The PDK used here is IHP SG13G2 with a modified .lib file: the timing, capacitance and power values were changed, while the .lef, .gds and wire RC files are unchanged. All results below are for the modified .lib, and differ from what the original PDK gives.

$ cat src/rtl/spi_pkg.sv
// Shared types for the SPI controller: FSM state encoding and bus-mode constants.
package spi_pkg;

  typedef enum logic [2:0] {
    IDLE  = 3'd0,
    LEAD  = 3'd1,
    SHIFT = 3'd2,
    NEXT  = 3'd3,
    TRAIL = 3'd4,
    GUARD = 3'd5
  } spi_state_t;

  // Only mode 0 is implemented; these pin the bus mode for future variants.
  localparam logic CPOL = 1'b0;
  localparam logic CPHA = 1'b0;

endpackage

$ cat src/rtl/spi_tick_gen.sv
// Half-period tick generator: pulses every CLK_DIV cycles, restarting from zero on clear.
// Tick is combinational from the counter, so it may feed next-state logic that drives clr_i.
module spi_tick_gen #(
  parameter int CLK_DIV = 4
) (
  input  logic clk,
  input  logic rstn,
  input  logic clr_i,
  output logic tick_o
);

  localparam int CW = (CLK_DIV > 1) ? $clog2(CLK_DIV) : 1;

  logic [CW-1:0] cnt_q, cnt_d;

  assign tick_o = (cnt_q == CW'(CLK_DIV - 1));

  always_comb begin
    cnt_d = cnt_q + 1'b1;
    if (clr_i || tick_o) cnt_d = '0;
  end

  always_ff @(posedge clk) begin
    if (!rstn) cnt_q <= '0;
    else       cnt_q <= cnt_d;
  end

endmodule

$ cat src/rtl/spi_main.sv
// Mode-0 MSB-first SPI controller with word-level valid/ready; ssn stays low across burst words.
// One word costs LEAD + 2*WORD_WIDTH + TRAIL half-periods; tx_ready is high only in IDLE and NEXT.
module spi_main
  import spi_pkg::*;
#(
  parameter int WORD_WIDTH = 8,
  parameter int CLK_DIV    = 4
) (
  input  logic                  clk,
  input  logic                  rstn,
  input  logic [WORD_WIDTH-1:0] tx_data,
  input  logic                  tx_last,
  input  logic                  tx_valid,
  output logic                  tx_ready,
  output logic [WORD_WIDTH-1:0] rx_data,
  output logic                  rx_valid,
  output logic                  busy,
  output logic                  sclk,
  output logic                  ssn,
  output logic                  mosi,
  input  logic                  miso
);

  if (WORD_WIDTH < 2) begin : g_bad_width
    $error("spi_main: WORD_WIDTH must be >= 2");
  end
  if (CLK_DIV < 1) begin : g_bad_div
    $error("spi_main: CLK_DIV must be >= 1");
  end

  localparam int BW = $clog2(WORD_WIDTH);

  spi_state_t            state_q, state_d;
  logic                  ssn_q, ssn_d, sclk_q, sclk_d, mosi_q, mosi_d;
  logic                  tx_ready_q, tx_ready_d, rx_valid_q, rx_valid_d;
  logic                  last_q, last_d;
  logic [WORD_WIDTH-1:0] tx_sr_q, tx_sr_d, rx_sr_q, rx_sr_d, rx_data_q, rx_data_d;
  logic [BW-1:0]         bit_q, bit_d;
  logic                  tick, tick_clr, accept;

  assign accept = tx_valid && tx_ready_q;

  always_comb begin
    state_d    = state_q;
    ssn_d      = ssn_q;
    sclk_d     = sclk_q;
    mosi_d     = mosi_q;
    tx_sr_d    = tx_sr_q;
    rx_sr_d    = rx_sr_q;
    rx_data_d  = rx_data_q;
    rx_valid_d = 1'b0;
    last_d     = last_q;
    bit_d      = bit_q;
    case (state_q)
      IDLE, NEXT: begin
        if (accept) begin
          tx_sr_d = tx_data;
          last_d  = tx_last;
          mosi_d  = tx_data[WORD_WIDTH-1];
          ssn_d   = 1'b0;
          state_d = LEAD;
        end
      end
      LEAD: begin
        if (tick) begin
          state_d = SHIFT;
          bit_d   = '0;
        end
      end
      SHIFT: begin
        if (tick) begin
          if (!sclk_q) begin
            sclk_d  = 1'b1;
            rx_sr_d = {rx_sr_q[WORD_WIDTH-2:0], miso};
          end else begin
            sclk_d = 1'b0;
            if (bit_q == BW'(WORD_WIDTH - 1)) begin
              rx_data_d  = rx_sr_q;
              rx_valid_d = 1'b1;
              state_d    = last_q ? TRAIL : NEXT;
            end else begin
              tx_sr_d = {tx_sr_q[WORD_WIDTH-2:0], 1'b0};
              mosi_d  = tx_sr_q[WORD_WIDTH-2];
              bit_d   = bit_q + 1'b1;
            end
          end
        end
      end
      TRAIL: begin
        if (tick) begin
          ssn_d   = 1'b1;
          state_d = GUARD;
        end
      end
      GUARD: begin
        if (tick) state_d = IDLE;
      end
      default: state_d = IDLE;
    endcase
  end

  // Ready is registered so it tracks the state it describes from the cycle of entry.
  assign tx_ready_d = (state_d == IDLE) || (state_d == NEXT);
  assign tick_clr   = (state_d != state_q) || (state_q == IDLE) || (state_q == NEXT);

  spi_tick_gen #(.CLK_DIV(CLK_DIV)) u_tick (
    .clk    (clk),
    .rstn   (rstn),
    .clr_i  (tick_clr),
    .tick_o (tick)
  );

  always_ff @(posedge clk) begin
    if (!rstn) begin
      state_q    <= IDLE;
      ssn_q      <= 1'b1;
      sclk_q     <= 1'b0;
      mosi_q     <= 1'b0;
      tx_ready_q <= 1'b0;
      rx_valid_q <= 1'b0;
      rx_data_q  <= '0;
      tx_sr_q    <= '0;
      rx_sr_q    <= '0;
      last_q     <= 1'b0;
      bit_q      <= '0;
    end else begin
      state_q    <= state_d;
      ssn_q      <= ssn_d;
      sclk_q     <= sclk_d;
      mosi_q     <= mosi_d;
      tx_ready_q <= tx_ready_d;
      rx_valid_q <= rx_valid_d;
      rx_data_q  <= rx_data_d;
      tx_sr_q    <= tx_sr_d;
      rx_sr_q    <= rx_sr_d;
      last_q     <= last_d;
      bit_q      <= bit_d;
    end
  end

  assign tx_ready = tx_ready_q;
  assign rx_data  = rx_data_q;
  assign rx_valid = rx_valid_q;
  assign busy     = (state_q != IDLE);
  assign sclk     = sclk_q;
  assign ssn      = ssn_q;
  assign mosi     = mosi_q;

endmodule

$ cat config.mk
export PLATFORM = ihp-sg13g2
export DESIGN_NAME = spi_main
export DESIGN_NICKNAME = d
export VERILOG_FILES = /design/src/rtl/spi_pkg.sv /design/src/rtl/spi_tick_gen.sv /design/src/rtl/spi_main.sv
export SDC_FILE = /design/constraint.sdc
export NUM_CORES = 1
export LEC_CHECK = 0
export ABC_AREA = 1
export BUFFER_PORTS_ARGS = -buffer_cell sg13g2_buf_2
export CAP_MARGIN = 20
export CORE_AREA = 20 20 105 108
export CTS_CLUSTER_SIZE = 8
export DETAILED_ROUTE_END_ITERATION = 16
export DIE_AREA = 0 0 125 128
export LIB_FILES = /design/modified/sg13g2_stdcell_typ_1p20V_25C.lib
export PLACE_DENSITY_LB_ADDON = 0.3
export SLEW_MARGIN = 20
export SYNTH_ARGS = -nofsm -noshare
export SYNTH_HDL_FRONTEND = slang
export SYNTH_SLANG_ARGS = --single-unit
$ cat constraint.sdc
create_clock -name clk -period 2.7 [get_ports clk]
set_clock_uncertainty 0.1 [all_clocks]
set_input_delay 0.54 -clock clk [delete_from_list [all_inputs] [get_ports clk]]
set_output_delay 0.54 -clock clk [all_outputs]
set_load 0.01 [all_outputs]
$ cat ihp-sg13g2_excerpts/config.mk
# From ihp-sg13g2/config.mk (excerpt)
# A value set with ?= is a default, which the design's own settings replace.
export DONT_USE_CELLS += \
sg13g2_lgcp_1 \
sg13g2_sighold \
sg13g2_slgcp_1 \
sg13g2_dfrbp_2
export IO_PLACER_V ?= Metal2
export IO_PLACER_H ?= Metal3
export CORE_MARGIN ?= 17.5
export PLACE_DENSITY ?= 0.65
export MIN_ROUTING_LAYER    ?= Metal2
export MAX_ROUTING_LAYER    ?= Metal5
$ cat ihp-sg13g2_excerpts/tech.lef
# From ihp-sg13g2/lef/sg13g2_tech.lef (excerpt)
LAYER Metal1
  TYPE ROUTING ;
  DIRECTION HORIZONTAL ;
  PITCH 0.42 ;
  WIDTH 0.16 ;
END Metal1
LAYER Metal2
  TYPE ROUTING ;
  DIRECTION VERTICAL ;
  PITCH 0.48 ;
  WIDTH 0.20 ;
END Metal2
LAYER Metal3
  TYPE ROUTING ;
  DIRECTION HORIZONTAL ;
  PITCH 0.42 ;
  WIDTH 0.20 ;
END Metal3
LAYER Metal4
  TYPE ROUTING ;
  DIRECTION VERTICAL ;
  PITCH 0.48 ;
  WIDTH 0.20 ;
END Metal4
LAYER Metal5
  TYPE ROUTING ;
  DIRECTION HORIZONTAL ;
  PITCH 0.42 ;
  WIDTH 0.20 ;
END Metal5
# From ihp-sg13g2/lef/sg13g2_stdcell.lef (excerpt)
SITE CoreSite
  CLASS CORE ;
  SIZE 0.48 BY 3.78 ;
END CoreSite
$ cat ihp-sg13g2_excerpts/setRC.tcl
# From ihp-sg13g2/setRC.tcl (excerpt)
# Resistance in kohm and capacitance in pF, per um of wire. Final timing uses extracted values instead.
set_layer_rc -layer Metal2 -resistance 2.53519E-03 -capacitance 1.69121E-04
set_layer_rc -layer Metal3 -resistance 1.54329E-03 -capacitance 1.82832E-04
set_layer_rc -layer Metal4 -resistance 6.31424E-04 -capacitance 1.66454E-04
set_layer_rc -layer Metal5 -resistance 6.84051E-04 -capacitance 8.57431E-05
set_wire_rc -signal -resistance 2.07259E-03 -capacitance 1.73072E-04
set_wire_rc -clock -resistance 2.48603E-03 -capacitance 1.44812E-04
$ cat ihp-sg13g2_excerpts/modified/cells.lib
/* modified .lib (not the original values) */
/* Excerpt of the modified library that the flow read. It holds, for a selection of cell families,
   the type with the most total area after synthesis of the first run. It also covers part of the
   worst setup path after synthesis of the first run. Delay tables are given for some arcs of that
   path, cut to the rows and columns near its slews and loads. Of an arc's conditions, only those
   that set its delay on the path are kept. The other tables are samples, cut to their first index
   points. Everything else is left out. */
/* /design/modified/sg13g2_stdcell_typ_1p20V_25C.lib (modified) */
library (sg13g2_stdcell_typ_1p20V_25C) {
  delay_model : table_lookup;
  capacitive_load_unit (1,pf);
  leakage_power_unit : "1pW";
  time_unit : "1ns";
  voltage_unit : "1V";
  input_threshold_pct_fall : 50;
  input_threshold_pct_rise : 50;
  nom_voltage : 1.2;
  output_threshold_pct_fall : 50;
  output_threshold_pct_rise : 50;
  slew_lower_threshold_pct_fall : 20;
  slew_lower_threshold_pct_rise : 20;
  slew_upper_threshold_pct_fall : 80;
  slew_upper_threshold_pct_rise : 80;
  power_lut_template (POWER_7x7ds1) {
    variable_1 : input_transition_time;
    variable_2 : total_output_net_capacitance;
  }
  lu_table_template (TIMING_DELAY_7x7ds1) {
    variable_1 : input_net_transition;
    variable_2 : total_output_net_capacitance;
  }
  power_lut_template (passive_POWER_7x1ds1) {
    variable_1 : input_transition_time;
  }
  cell (sg13g2_a21oi_1) {
    area : 9.072;
    cell_leakage_power : 49.2251;
    pin (Y) {
      direction : "output";
      function : "!((A1*A2)+B1)";
      internal_power () {
        related_pin : "B1";
        rise_power (POWER_7x7ds1) {
          index_1 ("0.0186, 0.0966, 0.174");
          index_2 ("0.001, 0.0234, 0.039");
          values ( \
            "0.00240321, 0.0028827, 0.00283847", \
            "0.00233951, 0.00261601, 0.00266748", \
            "0.00250454, 0.00253398, 0.00259774" \
          );
        }
      }
    }
    pin (A1) {
      direction : "input";
      capacitance : 0.00268239;
    }
    pin (A2) {
      direction : "input";
      capacitance : 0.00271405;
    }
    pin (B1) {
      direction : "input";
      capacitance : 0.00256168;
    }
  }
  cell (sg13g2_a21oi_2) {
    area : 14.5152;
    pin (Y) {
      direction : "output";
      function : "!((A1*A2)+B1)";
      timing () {
        related_pin : "B1";
        timing_sense : negative_unate;
        timing_type : combinational;
        when : "(A1 * !A2)";
        cell_fall (TIMING_DELAY_7x7ds1) {
          index_1 ("0.0186, 0.0966");
          index_2 ("0.001, 0.0468, 0.078");
          values ( \
            "0.0178361, 0.0657797, 0.0965819", \
            "0.0351215, 0.106789, 0.14028" \
          );
        }
      }
    }
    pin (A1) {
      direction : "input";
      capacitance : 0.00517361;
    }
    pin (A2) {
      direction : "input";
      capacitance : 0.00541145;
    }
    pin (B1) {
      direction : "input";
      capacitance : 0.0050197;
    }
  }
  cell (sg13g2_buf_16) {
    area : 45.36;
    pin (X) {
      direction : "output";
      function : "A";
      timing () {
        related_pin : "A";
        timing_sense : positive_unate;
        timing_type : combinational;
        cell_fall (TIMING_DELAY_7x7ds1) {
          index_1 ("0.0186, 0.0966");
          index_2 ("0.001, 0.3744");
          values ( \
            "0.0517608, 0.106239", \
            "0.0821287, 0.137668" \
          );
        }
      }
    }
    pin (A) {
      direction : "input";
      capacitance : 0.0129579;
    }
  }
  cell (sg13g2_buf_8) {
    area : 23.5872;
    cell_leakage_power : 339.418;
    pin (X) {
      direction : "output";
      function : "A";
    }
    pin (A) {
      direction : "input";
      capacitance : 0.00650999;
    }
  }
  cell (sg13g2_dfrbpq_1) {
    area : 48.9888;
    cell_leakage_power : 199.101;
    pin (Q) {
      direction : "output";
      function : "IQ";
      timing () {
        related_pin : "CLK";
        timing_sense : non_unate;
        timing_type : rising_edge;
        cell_rise (TIMING_DELAY_7x7ds1) {
          index_1 ("0.0186, 0.0966, 0.174");
          index_2 ("0.001, 0.0234");
          values ( \
            "0.153186, 0.217125", \
            "0.190005, 0.254508", \
            "0.215161, 0.279545" \
          );
        }
      }
    }
    pin (CLK) {
      direction : "input";
      capacitance : 0.00276968;
      internal_power () {
        rise_power (passive_POWER_7x1ds1) {
          index_1 ("0.0186, 0.0966, 0.174");
          values ( \
            "0.0148027, 0.0142851, 0.0143204" \
          );
        }
      }
    }
    pin (D) {
      direction : "input";
      capacitance : 0.00141962;
    }
    pin (RESET_B) {
      direction : "input";
      capacitance : 0.00508666;
    }
    ff (IQ,IQN) {
      clear : "RESET_B'";
      clocked_on : "CLK";
      next_state : "D";
    }
  }
  cell (sg13g2_inv_1) {
    area : 5.4432;
    cell_leakage_power : 24.5712;
    pin (Y) {
      direction : "output";
      function : "!(A)";
    }
    pin (A) {
      direction : "input";
      capacitance : 0.00226529;
    }
  }
  cell (sg13g2_inv_4) {
    area : 10.8864;
    pin (Y) {
      direction : "output";
      function : "!(A)";
      timing () {
        related_pin : "A";
        timing_sense : negative_unate;
        timing_type : combinational;
        cell_fall (TIMING_DELAY_7x7ds1) {
          index_1 ("0.0186, 0.0966");
          index_2 ("0.001, 0.0936");
          values ( \
            "0.015614, 0.0692297", \
            "0.0307011, 0.11297" \
          );
        }
      }
    }
    pin (A) {
      direction : "input";
      capacitance : 0.00886467;
    }
  }
  cell (sg13g2_nand2_2) {
    area : 10.8864;
    cell_leakage_power : 70.6618;
    pin (Y) {
      direction : "output";
      function : "!(A*B)";
      timing () {
        related_pin : "A";
        timing_sense : negative_unate;
        timing_type : combinational;
        cell_rise (TIMING_DELAY_7x7ds1) {
          index_1 ("0.0186, 0.0966");
          index_2 ("0.001, 0.0468, 0.078");
          values ( \
            "0.0204448, 0.0866931, 0.130066", \
            "0.0389719, 0.129352, 0.17423" \
          );
        }
      }
    }
    pin (A) {
      direction : "input";
      capacitance : 0.00637445;
    }
    pin (B) {
      direction : "input";
      capacitance : 0.00651297;
    }
  }
  cell (sg13g2_nor2_1) {
    area : 7.2576;
    cell_leakage_power : 57.2172;
    pin (Y) {
      direction : "output";
      function : "!(A+B)";
      internal_power () {
        related_pin : "B";
        rise_power (POWER_7x7ds1) {
          index_1 ("0.0186, 0.0966, 0.174");
          index_2 ("0.001, 0.0234");
          values ( \
            "0.0019538, 0.00231924", \
            "0.00188083, 0.00209769", \
            "0.00201561, 0.00207834" \
          );
        }
      }
    }
    pin (A) {
      direction : "input";
      capacitance : 0.00270621;
    }
    pin (B) {
      direction : "input";
      capacitance : 0.00259796;
    }
  }
  cell (sg13g2_nor2_2) {
    area : 10.8864;
    pin (Y) {
      direction : "output";
      function : "!(A+B)";
      timing () {
        related_pin : "B";
        timing_sense : negative_unate;
        timing_type : combinational;
        cell_rise (TIMING_DELAY_7x7ds1) {
          index_1 ("0.0186, 0.0966");
          index_2 ("0.001, 0.0234");
          values ( \
            "0.0220532, 0.0705152", \
            "0.0366253, 0.0946018" \
          );
        }
      }
    }
    pin (A) {
      direction : "input";
      capacitance : 0.00516495;
    }
    pin (B) {
      direction : "input";
      capacitance : 0.00498784;
    }
  }
  cell (sg13g2_nor2b_2) {
    area : 12.7008;
    pin (Y) {
      direction : "output";
      function : "!(A+!B_N)";
      timing () {
        related_pin : "B_N";
        timing_sense : positive_unate;
        timing_type : combinational;
        cell_rise (TIMING_DELAY_7x7ds1) {
          index_1 ("0.0186, 0.0966");
          index_2 ("0.001, 0.0468, 0.078");
          values ( \
            "0.0557757, 0.151927, 0.215684", \
            "0.0827746, 0.17901, 0.242969" \
          );
        }
      }
    }
    pin (A) {
      direction : "input";
      capacitance : 0.00504777;
    }
    pin (B_N) {
      direction : "input";
      capacitance : 0.00238562;
    }
  }
  cell (sg13g2_o21ai_1) {
    area : 9.072;
    cell_leakage_power : 46.8568;
    pin (Y) {
      direction : "output";
      function : "!((A1+A2)*B1)";
      timing () {
        related_pin : "A1";
        timing_sense : negative_unate;
        timing_type : combinational;
        cell_rise (TIMING_DELAY_7x7ds1) {
          index_1 ("0.0186, 0.0966, 0.174");
          index_2 ("0.001, 0.0234, 0.039");
          values ( \
            "0.0608258, 0.203501, 0.301195", \
            "0.086767, 0.232989, 0.330942", \
            "0.103634, 0.258226, 0.356537" \
          );
        }
      }
    }
    pin (A1) {
      direction : "input";
      capacitance : 0.00273096;
    }
    pin (A2) {
      direction : "input";
      capacitance : 0.00270589;
    }
    pin (B1) {
      direction : "input";
      capacitance : 0.0025998;
    }
  }
  cell (sg13g2_tiehi) {
    area : 7.2576;
    cell_leakage_power : 44.7109;
    pin (L_HI) {
      direction : "output";
      function : "1";
    }
  }
}
(results with the modified .lib)
Cells and area after synthesis of the first run, for the excerpt's cell types
Instances and area
  dfrbpq_1: count 37, area 1812.6 um2
  nor2_1: count 70, area 508.0 um2
  nor2_2: count 12, area 130.6 um2
  a21oi_1: count 12, area 108.9 um2
  inv_1: count 18, area 98.0 um2
  buf_8: count 3, area 70.8 um2
  a21oi_2: count 4, area 58.1 um2
  buf_16: count 1, area 45.4 um2
  nand2_2: count 4, area 43.5 um2
  o21ai_1: count 3, area 27.2 um2
  inv_4: count 2, area 21.8 um2
  nor2b_2: count 1, area 12.7 um2
  tiehi: count 1, area 7.3 um2
  other types (8): count 56, area 518.9 um2
  all cells: count 224, area 3463.7 um2

Worst setup path after synthesis of the first run, arc by arc
Ideal clock, no wire load.
Start of the path
  path kind: input -> register
  input arrival: 0.5400 ns
Arcs
  nor2b_1: pins B_N to Y, edges rise to rise, input transition 0.0000 ns, fanout 3, load 0.0077 pF, arc delay 0.0734 ns, output arrival 0.6134 ns
  nor2b_2: pins B_N to Y, edges rise to rise, input transition 0.0584 ns, fanout 4, load 0.0110 pF, arc delay 0.0905 ns, output arrival 0.7039 ns
  nor2_1: pins B to Y, edges rise to fall, input transition 0.0461 ns, fanout 1, load 0.0049 pF, arc delay 0.0283 ns, output arrival 0.7322 ns
  nor2_2: pins B to Y, edges fall to rise, input transition 0.0226 ns, fanout 2, load 0.0117 pF, arc delay 0.0461 ns, output arrival 0.7783 ns
  inv_4: pins A to Y, edges rise to fall, input transition 0.0470 ns, fanout 5, load 0.0229 pF, arc delay 0.0362 ns, output arrival 0.8145 ns
  buf_16: pins A to X, edges fall to fall, input transition 0.0271 ns, fanout 10, load 0.0412 pF, arc delay 0.0610 ns, output arrival 0.8755 ns
  nor2_2: pins B to Y, edges fall to rise, input transition 0.0196 ns, fanout 1, load 0.0052 pF, arc delay 0.0312 ns, output arrival 0.9067 ns
  a21oi_2: pins B1 to Y, edges rise to fall, input transition 0.0295 ns, fanout 1, load 0.0049 pF, arc delay 0.0246 ns, output arrival 0.9313 ns
  nor2_2: pins B to Y, edges fall to rise, input transition 0.0383 ns, fanout 1, load 0.0014 pF, arc delay 0.0267 ns, output arrival 0.9580 ns
End of the path
  arrival: 0.9580 ns
  data required time: 2.4858 ns
  path slack: 1.5278 ns

(results with the modified .lib)
==> results.yml, run 1 <==
run_status:
  status: "complete, no violations"
clocking:
  cts_buffers: 9
  root_buffer: "buf_4"
  clk_latency_ps: 170
  cts_resized: 0
  cts_sinks: 37
  cts.path.max_buffers: 2
  cts_hold_buf: 0
  cts_tree: "done"
  cts_max_level: 3
  clk_pin_slew_ps: 30
  cts_setup_buffers: 0
sta:
  fin_crit_sh_pct: 45.8
  drv_slew: 0
  rsz0062_at_grt: "false"
  tightest_slew_ps: 164
  final-hold-violation-count: 0
  fmax_mhz: 809
  setup_violations: 0
  setup-tns-final_ps: 0
  period_needed_ps: 1240
  fin_ws_ps: 1460
  relSlewSlack_pct: 93.5
  drv_fanout: 0
finish:
  area_growth_syn_to_layout_pct: 18.1
  diodes: 0
  final_layout_size_suffix_gt1_share_pct: 22.0
  nets: 316
  fillers: 401
  layout.cells.non_filler: 304
global_route:
  grt_first_pass_wirelength_mm: 8.70
  antenna_found_initial: 0
  grt_use_total_pct: 4.89
  grt_max_degree: 9
  grt_pass1_vias: 1551
  gr-total-overflow: 0
power:
  power.density_mw_per_mm2: 345
  power.share.clock_pct: 19.8
  vdd_drop_max_mv: 3.75
  power_frac_seq_pct: 73.8
  p_total_mw: 1.41
  p_switching_mw: 0.185
  p_int_mw: 1.23
  comb_power_share_pct: 6.5
  power_switching_share_pct: 13.1
  power_leakage_nw: 139
yosys:
  synth.avg_cell_area_um2: 15.5
  synth_warnings: 1
  synthMuxAreaShare_pct: 0
  seq_area_frac_synth_pct: 52.3
  synth.distinct_cells: 21
  synth_comb_area_leader: "simple AND/OR/NAND/NOR gates"
  synthSimpleGateAreaFrac_pct: 33.8
  netlist_area_mm2: 0.00346
  yosys_register_bits: 37
  synth_compound_area_share_pct: 5.61
  synthCells: 224
  synth_xor_area_share_pct: 0
floorplan:
  start_util_pct: 49.3
  tap_cells: 0
  core_area_mm2: 0.00703
  dieArea_mm2: 0.0160
  die_h_um: 128
  die_w_um: 125
  io_pins: 27
  num_rows: 22
min_path:
  hold_class: "register to register"
detailed_routing:
  post_drt_wl_per_cell_um: 17.4
  via_per_inst: 5.01
  wirelength_mm: 5.29
  drc_errors: 0
  first_iter_violations: 51
  ant_nets: 0
  wl_metal3_mm: 2.23
  wl_metal4_um: 95
  route.layer.metal2.wl_mm: 2.96
  dr.pass1.iters: 4
  num_vias: 1522
worst_setup_path:
  cp_data_required_time_ps: 2060
  end_kind: "output pin"
  critPathLaunchType: "register"
  path_max_fanout: 6
  cp.arrival_ps: 600
  worst-setup-path-type: "register to output pin"
placement:
  place_congestion: 0.476
  placedCellCount: 292
  dp_slack_ps: 1310
  dp_hpwl_mm: 4.18
  port_buffers: 26
run:
  max_cap_violations: 0
==> registers in the layout, summed over array words and instances (netlist names), 2 cells and up <==
signal        flops
bit_q             3
state_q           3
rx_data           8
u_tick.cnt_q      2
rx_sr_q           8
tx_sr_q           7
==> cells by family (layout without fill, tap and decap cells) <==
logic type / Yosys count / after routing
AOI/OAI and AO/OA: 19 / 19
DFF: 37 / 37
buffers and inverters: 30 / 74
and+or+nand+nor: 137 / 137
other: 1 / 37
==> Yosys cell counts <==
library cell	number	area share, %
a21oi_1	12	3.1
buf_8	3	2.0
inv_4	2	0.63
tiehi	1	0.21
nand3_1	2	0.52
nor2b_2	1	0.37
nor2b_1	15	3.9
a21oi_2	4	1.7
buf_1	3	0.63
nand2_1	2	0.42
dfrbpq_1	37	52
inv_1	18	2.8
buf_16	1	1.3
nor3_2	3	1.4
o21ai_1	3	0.79
nor4_1	2	0.63
nor2_1	70	15
nand2_2	4	1.3
nor2_2	12	3.8
inv_2	3	0.63
nor3_1	26	6.8
==> path summary, 6_finish.rpt <==
kind	slack [ps]	to	depth (start not counted)	start
max	1460	busy	3	state_q[0]$_SDFF_PN0_
min	160	bit_q[2]$_SDFFE_PN0P_	2	bit_q[2]$_SDFFE_PN0P_
max reg2reg	1540	tx_sr_q[5]$_SDFFE_PN0P_	11	state_q[0]$_SDFF_PN0_
min reg2reg	160	bit_q[2]$_SDFFE_PN0P_	2	bit_q[2]$_SDFFE_PN0P_
==> metrics by stage <==
step | utilization [%] | hold WS [ps] | instance area (µm²)
6_report | 58.2 | 164 | 4090
5_1_grt | 58.2 | 175 | 4090
4_1_cts | 58.2 | 167 | 4090
3_5_place_dp | 55.8 | 158 | 3920
3_3_place_gp | 55.8 | 154 | 3920
2_1_floorplan | - | 143 | 3720
==> critical path, stage by stage, from the launching register on <==
cell and delay, ps:
dfrbpq_1 240, nor3_2 90, inv_1 40, buf_2 60
==> cells in the final DEF (no fill, tap or decap) <==
cell      count
a21oi_1      12
a21oi_2       4
buf_1        13
buf_2        26
buf_4        12
dfrbpq_1     37
inv_1        18
inv_2         3
inv_4         2
nand2_1       2
nand2_2       4
nand3_1       2
nor2_1       70
nor2_2       12
nor2b_1      15
nor2b_2       1
nor3_1       26
nor3_2        3
nor4_1        2
o21ai_1       3
tiehi        37
==> power by group through the flow <==
stage | clock [mW] | combinational [mW] | sequential (mW)
global placement | 0 | 0.0881 | 1.05
global route | 0.309 | 0.103 | 1.04
CTS | 0.287 | 0.0904 | 1.04
detailed placement | 0 | 0.0900 | 1.05
finish | 0.279 | 0.0913 | 1.04
floorplan | 0 | 0.0706 | 1.05
==> area by class of cell <==
cell class | instances | area (µm²) | area share, %
Clock buffer | 12 | 174 | 4.26
Inverter | 23 | 142 | 3.46
Multi-Input combinational cell | 156 | 1360 | 33.3
Sequential cell | 37 | 1810 | 44.3
Tie cell | 37 | 269 | 6.56
Timing Repair Buffer | 39 | 330 | 8.07
==> layer usage <==
metal	up-vias	share of wire [%]	global-route usage, %
Metal1	858	-	-
Metal2	644	56	12.9
Metal3	20	42	7.41
Metal4	0	1.8	0
Metal5	-	0	0
(Power assumes the default switching activity.)
==> run 2: changes to the inputs <==
==> constraint.sdc (replaced) <==
create_clock -name clk -period 1.2 [get_ports clk]
set_clock_uncertainty 0.1 [all_clocks]
set_input_delay 0.24 -clock clk [delete_from_list [all_inputs] [get_ports clk]]
set_output_delay 0.24 -clock clk [all_outputs]
set_load 0.01 [all_outputs]
(results with the modified .lib)
==> results.yml, run 2 (synthesis gave the netlist of run 1 again) <==
run_status:
  status: "complete, no violations"
clocking:
  cts_hold_buf: 0
  cts.path.max_buffers: 2
  cts_setup_buffers: 0
  cts_buffers: 9
  cts_sinks: 37
  cts_resized: 0
  clk_pin_slew_ps: 30
  clk_latency_ps: 170
  root_buffer: "buf_4"
  cts_tree: "done"
  cts_max_level: 3
global_route:
  grt_use_total_pct: 5.14
  metal4_usage_pct: 0
  busiest_layer: "Metal2"
  grt_first_pass_wirelength_mm: 8.90
  use_metal2_pct: 14.1
  grt_pass1_vias: 1577
  antenna_found_initial: 0
  grt_max_degree: 9
  grt_use_metal3_pct: 7.37
  gr-total-overflow: 0
sta:
  relSlewSlack_pct: 94.3
  fin_ws_ps: 148
  final-hold-violation-count: 0
  period_needed_ps: 1050
  setup-tns-final_ps: 0
  drv_slew: 0
  fmax_mhz: 951
  fin_crit_sh_pct: 87.6
  tightest_slew_ps: 143
  setup_violations: 0
  drv_fanout: 0
  rsz0062_at_grt: "false"
worst_setup_path:
  r2r_end: "tx_sr_q[5]$_SDFFE_PN0P_"
  r2r_slack_ps: 150
  path_common_cell: "nor2_1"
  worst-setup-path-type: "register to register"
  cp.arrival_ps: 1010
  critPathLaunchType: "register"
  r2r-start: "state_q[1]$_SDFF_PN0_"
  path_max_fanout: 8
  cp_data_required_time_ps: 1160
  critPathTopFamily: "simple AND/OR/NAND/NOR gates"
  critPathBufInv: 2
  crit_path_max_incr_delay_ps: 250
  crit_path_top_delay_cell: "dfrbpq_1"
  worstPathCellList: "nand2_2 -> nor2_1 -> nor2_1 -> nor2b_2 -> nor2_1 -> nor2_2 -> inv_4 -> buf_2 -> nor2_1 -> a21oi_1 -> nor2_1"
  end_kind: "register"
  reg2regPathDepth: 11
detailed_routing:
  wirelength_mm: 5.25
  first_iter_violations: 53
  drc_errors: 0
  ant_nets: 0
  post_drt_wl_per_cell_um: 17.2
  via_per_inst: 4.92
  dr.pass1.iters: 4
  num_vias: 1502
min_path:
  hold_class: "primary input to register"
  min-delay-start: "miso"
  hold_path_depth: 3
  hold_end: "rx_sr_q[0]$_SDFFE_PN0P_"
finish:
  design_area_mm2: 0.00410
  final_common_cell: "nor2_1"
  diodes: 0
  final_layout_size_suffix_gt1_share_pct: 22.3
  fillers: 403
  mostFrequentLayoutCells: "70 x nor2_1, 37 x dfrbpq_1, 37 x tiehi"
  nets: 317
  area_growth_syn_to_layout_pct: 18.4
power:
  power_switching_share_pct: 13.2
  p_switching_mw: 0.419
  p_int_mw: 2.76
  power_leakage_nw: 139
  comb_power_share_pct: 6.5
  power.share.clock_pct: 19.9
  power.density_mw_per_mm2: 776
  power_frac_seq_pct: 73.6
  vdd_drop_max_mv: 4.28
run:
  max_cap_violations: 0
floorplan:
  start_util_pct: 49.3
  num_rows: 22
  core_area_mm2: 0.00703
  die_h_um: 128
  io_pins: 27
  dieArea_mm2: 0.0160
  tap_cells: 0
  die_w_um: 125
placement:
  post_dp_cell_area_mm2: 0.00393
  port_buffers: 26
  place_congestion: 0.478
  dp_hpwl_mm: 4.22
  dp_slack_ps: 150
[run 2: changes by cell type in the layout (fill, tap and decap cells not counted), sizes merged]
cell and change:
buf +1
[run 2: how the worst max path moves through the flow]
| stage | start | to | slack [ps] | cells past startpoint |
|---|---|---|---|---|
| floorplan | state_q[1]$_SDFF_PN0_ | mosi$_SDFFE_PN0P_ | 320 | 11 |
| global placement | tx_valid | tx_sr_q[4]$_SDFFE_PN0P_ | 150 | 10 |
| detailed placement | tx_valid | tx_sr_q[5]$_SDFFE_PN0P_ | 150 | 10 |
| CTS | state_q[1]$_SDFF_PN0_ | tx_sr_q[5]$_SDFFE_PN0P_ | 160 | 11 |
| global route | state_q[0]$_SDFF_PN0_ | tx_ready$_SDFF_PN0_ | 60 | 10 |
| finish | state_q[1]$_SDFF_PN0_ | tx_sr_q[5]$_SDFFE_PN0P_ | 150 | 11 |
[run 2: through the flow]
stage	utilization (%)	power [mW]	std cells	hold slack, ps
floorplan	-	2.52	260	143
global placement	55.9	2.57	293	153
detailed placement	55.9	2.57	293	154
CTS	58.4	3.20	305	104
global route	58.4	3.28	305	98.7
finish	58.4	3.18	305	108
[run 2: worst register-to-register path: cells and delay by family (launching register included)]
kind | cells | stage delay [ps]
AOI/OAI and AO/OA | 1 | 30
buffers and inverters | 2 | 140
DFF | 1 | 250
and+or+nand+nor | 8 | 420
[run 2: power groups by stage]
| stage | clock (mW) | sequential, mW | combinational, mW |
|---|---|---|---|
| final | 0.632 | 2.34 | 0.206 |
| after global placement | 0 | 2.36 | 0.203 |
| after global routing | 0.704 | 2.34 | 0.235 |
| after detailed placement | 0 | 2.37 | 0.207 |
| after CTS | 0.654 | 2.34 | 0.207 |
| after floorplan | 0 | 2.36 | 0.159 |
[run 2: final cells by class]
type / instances / area, µm² / area share, %
Inverter: 23 / 142 / 3.45
Clock buffer: 12 / 174 / 4.25
Timing Repair Buffer: 40 / 339 / 8.27
Sequential cell: 37 / 1810 / 44.2
Multi-Input combinational cell: 156 / 1360 / 33.3
Tie cell: 37 / 269 / 6.55
[run 2: per-layer routing]
| layer | wire [µm] | vias up |
|---|---|---|
| Metal5 | 0 | - |
| Metal4 | 69 | 0 |
| Metal3 | 2180 | 14 |
| Metal2 | 3010 | 625 |
| Metal1 | - | 863 |
==> run 3: changes to the inputs <==
--- a/config.mk
+++ b/config.mk
@@ -8,12 +8,14 @@
 export ABC_AREA = 1
 export BUFFER_PORTS_ARGS = -buffer_cell sg13g2_buf_2
 export CAP_MARGIN = 20
-export CORE_AREA = 20 20 105 108
+export CORE_AREA = 18 18 103 106
 export CTS_CLUSTER_SIZE = 8
 export DETAILED_ROUTE_END_ITERATION = 16
-export DIE_AREA = 0 0 125 128
+export DIE_AREA = 0 0 121 124
 export LIB_FILES = /design/modified/sg13g2_stdcell_typ_1p20V_25C.lib
 export PLACE_DENSITY_LB_ADDON = 0.3
+export RECOVER_POWER = 50
+export REMOVE_ABC_BUFFERS = 1
 export SLEW_MARGIN = 20
 export SYNTH_ARGS = -nofsm -noshare
 export SYNTH_HDL_FRONTEND = slang
(results with the modified .lib)
==> results.yml, run 3 (synthesis gave the netlist of run 1 again) <==
floorplan:
  tap_cells: 0
  dieArea_mm2: 0.0150
  start_util_pct: 47.2
  die_w_um: 121
  io_pins: 27
  num_rows: 23
  die_h_um: 124
  core_area_mm2: 0.00734
sta:
  drv_slew: 0
  drv_fanout: 0
  setup-tns-final_ps: 0
  relSlewSlack_pct: 94.1
  fin_ws_ps: 131
  fmax_mhz: 935
  period_needed_ps: 1070
  rsz0062_at_grt: "false"
  fin_crit_sh_pct: 89.1
  final-hold-violation-count: 0
  tightest_slew_ps: 149
  setup_violations: 0
clocking:
  cts_hold_buf: 0
  cts_setup_buffers: 0
  root_buffer: "buf_4"
  cts_resized: 0
  cts_sinks: 37
  clk_pin_slew_ps: 30
  clk_latency_ps: 170
  cts_buffers: 9
  cts.path.max_buffers: 2
  cts_max_level: 3
  cts_tree: "done"
global_route:
  grt_max_degree: 9
  antenna_found_initial: 0
  gr-total-overflow: 0
  grt_first_pass_wirelength_mm: 8.74
  grt_pass1_vias: 1491
  grt_use_total_pct: 5.27
min_path:
  hold_class: "primary input to register"
finish:
  design_area_mm2: 0.00405
  final_layout_size_suffix_gt1_share_pct: 17.1
  final_common_cell: "nor2_1"
  layout.cells.non_filler: 304
  area_growth_syn_to_layout_pct: 17.0
  fillers: 444
  mostFrequentLayoutCells: "70 x nor2_1, 37 x dfrbpq_1, 37 x tiehi"
  nets: 316
  diodes: 0
  layout.area.seq_mm2: 0.00181
  multi_input_area_mm2: 0.00135
detailed_routing:
  num_vias: 1466
  wirelength_mm: 5.27
  post_drt_wl_per_cell_um: 17.3
  ant_nets: 0
  drc_errors: 0
  first_iter_violations: 50
  dr.pass1.iters: 4
  via_per_inst: 4.82
placement:
  place_congestion: 0.472
  placedCellCount: 292
  post_dp_cell_area_mm2: 0.00392
  dp_hpwl_mm: 4.11
  port_buffers: 26
  dp_slack_ps: 123
worst_setup_path:
  critPathLaunchType: "register"
  end_kind: "register"
  cp_data_required_time_ps: 1150
  cp.arrival_ps: 1020
  worst-setup-path-type: "register to register"
  path_max_fanout: 8
power:
  vdd_drop_max_mv: 6.34
  power_leakage_nw: 154
  power.density_mw_per_mm2: 784
run_status:
  status: "complete, no violations"
run:
  max_cap_violations: 0
run 3: cell count changes in the layout (fill, tap and decap cells not counted):
| cell | before | now |
|---|---|---|
| nor3_1 | 26 | 28 |
| nand2_2 | 4 | 3 |
| nand2_1 | 2 | 3 |
| nor3_2 | 3 | 1 |
| buf_2 | 27 | 14 |
| buf_1 | 13 | 25 |
run 3: layout make-up:
type,count,share of cell area (%)
multi-input combinational,156,33.2
inverter,23,3.49
timing repair buffer,39,7.61
sequential,37,44.7
tie,37,6.63
clock buffer,12,4.30
run 3: power breakdown:
part           switching (mW)  internal (mW)
Combinational           0.115         0.0821
Sequential             0.0207           2.32
Clock                   0.284          0.354
run 3: worst paths after layout:
check	startpoint	to	slack, ps	cells past startpoint
setup / recovery	state_q[0]$_SDFF_PN0_	tx_sr_q[5]$_SDFFE_PN0P_	130	10
hold / removal	tx_last	last_q$_SDFFE_PN0P_	110	3
setup reg to reg	state_q[0]$_SDFF_PN0_	tx_sr_q[5]$_SDFFE_PN0P_	130	10
hold reg to reg	rx_data[7]$_SDFFE_PN0P_	rx_data[7]$_SDFFE_PN0P_	160	2
run 3: stage by stage:
step           hold WS, ps  util (%)  total power, mW
2_1_floorplan          143         -             2.50
3_3_place_gp           155      53.4             2.56
3_5_place_dp           156      53.4             2.57
4_1_cts                105      55.7             3.20
5_1_grt               98.4      55.2             3.28
6_report               109      55.2             3.18
run 3: per-layer routing:
metal   global-route usage [%]  vias to the layer above  wire length (µm)
Metal5                       0                        -                 0
Metal4                       0                        0                42
Metal3                    7.81                       12              2140
Metal2                    13.8                      593              3080
Metal1                       -                      861                 -
run 3: critical path: stages, from the launching register on:
cell	delay, ps
dfrbpq_1	220
nor3_1	150
nor2_1	70
nor2b_2	70
nor2_1	40
nor2_2	50
inv_4	40
buf_2	100
nor2_1	40
a21oi_1	30
nor2_1	40
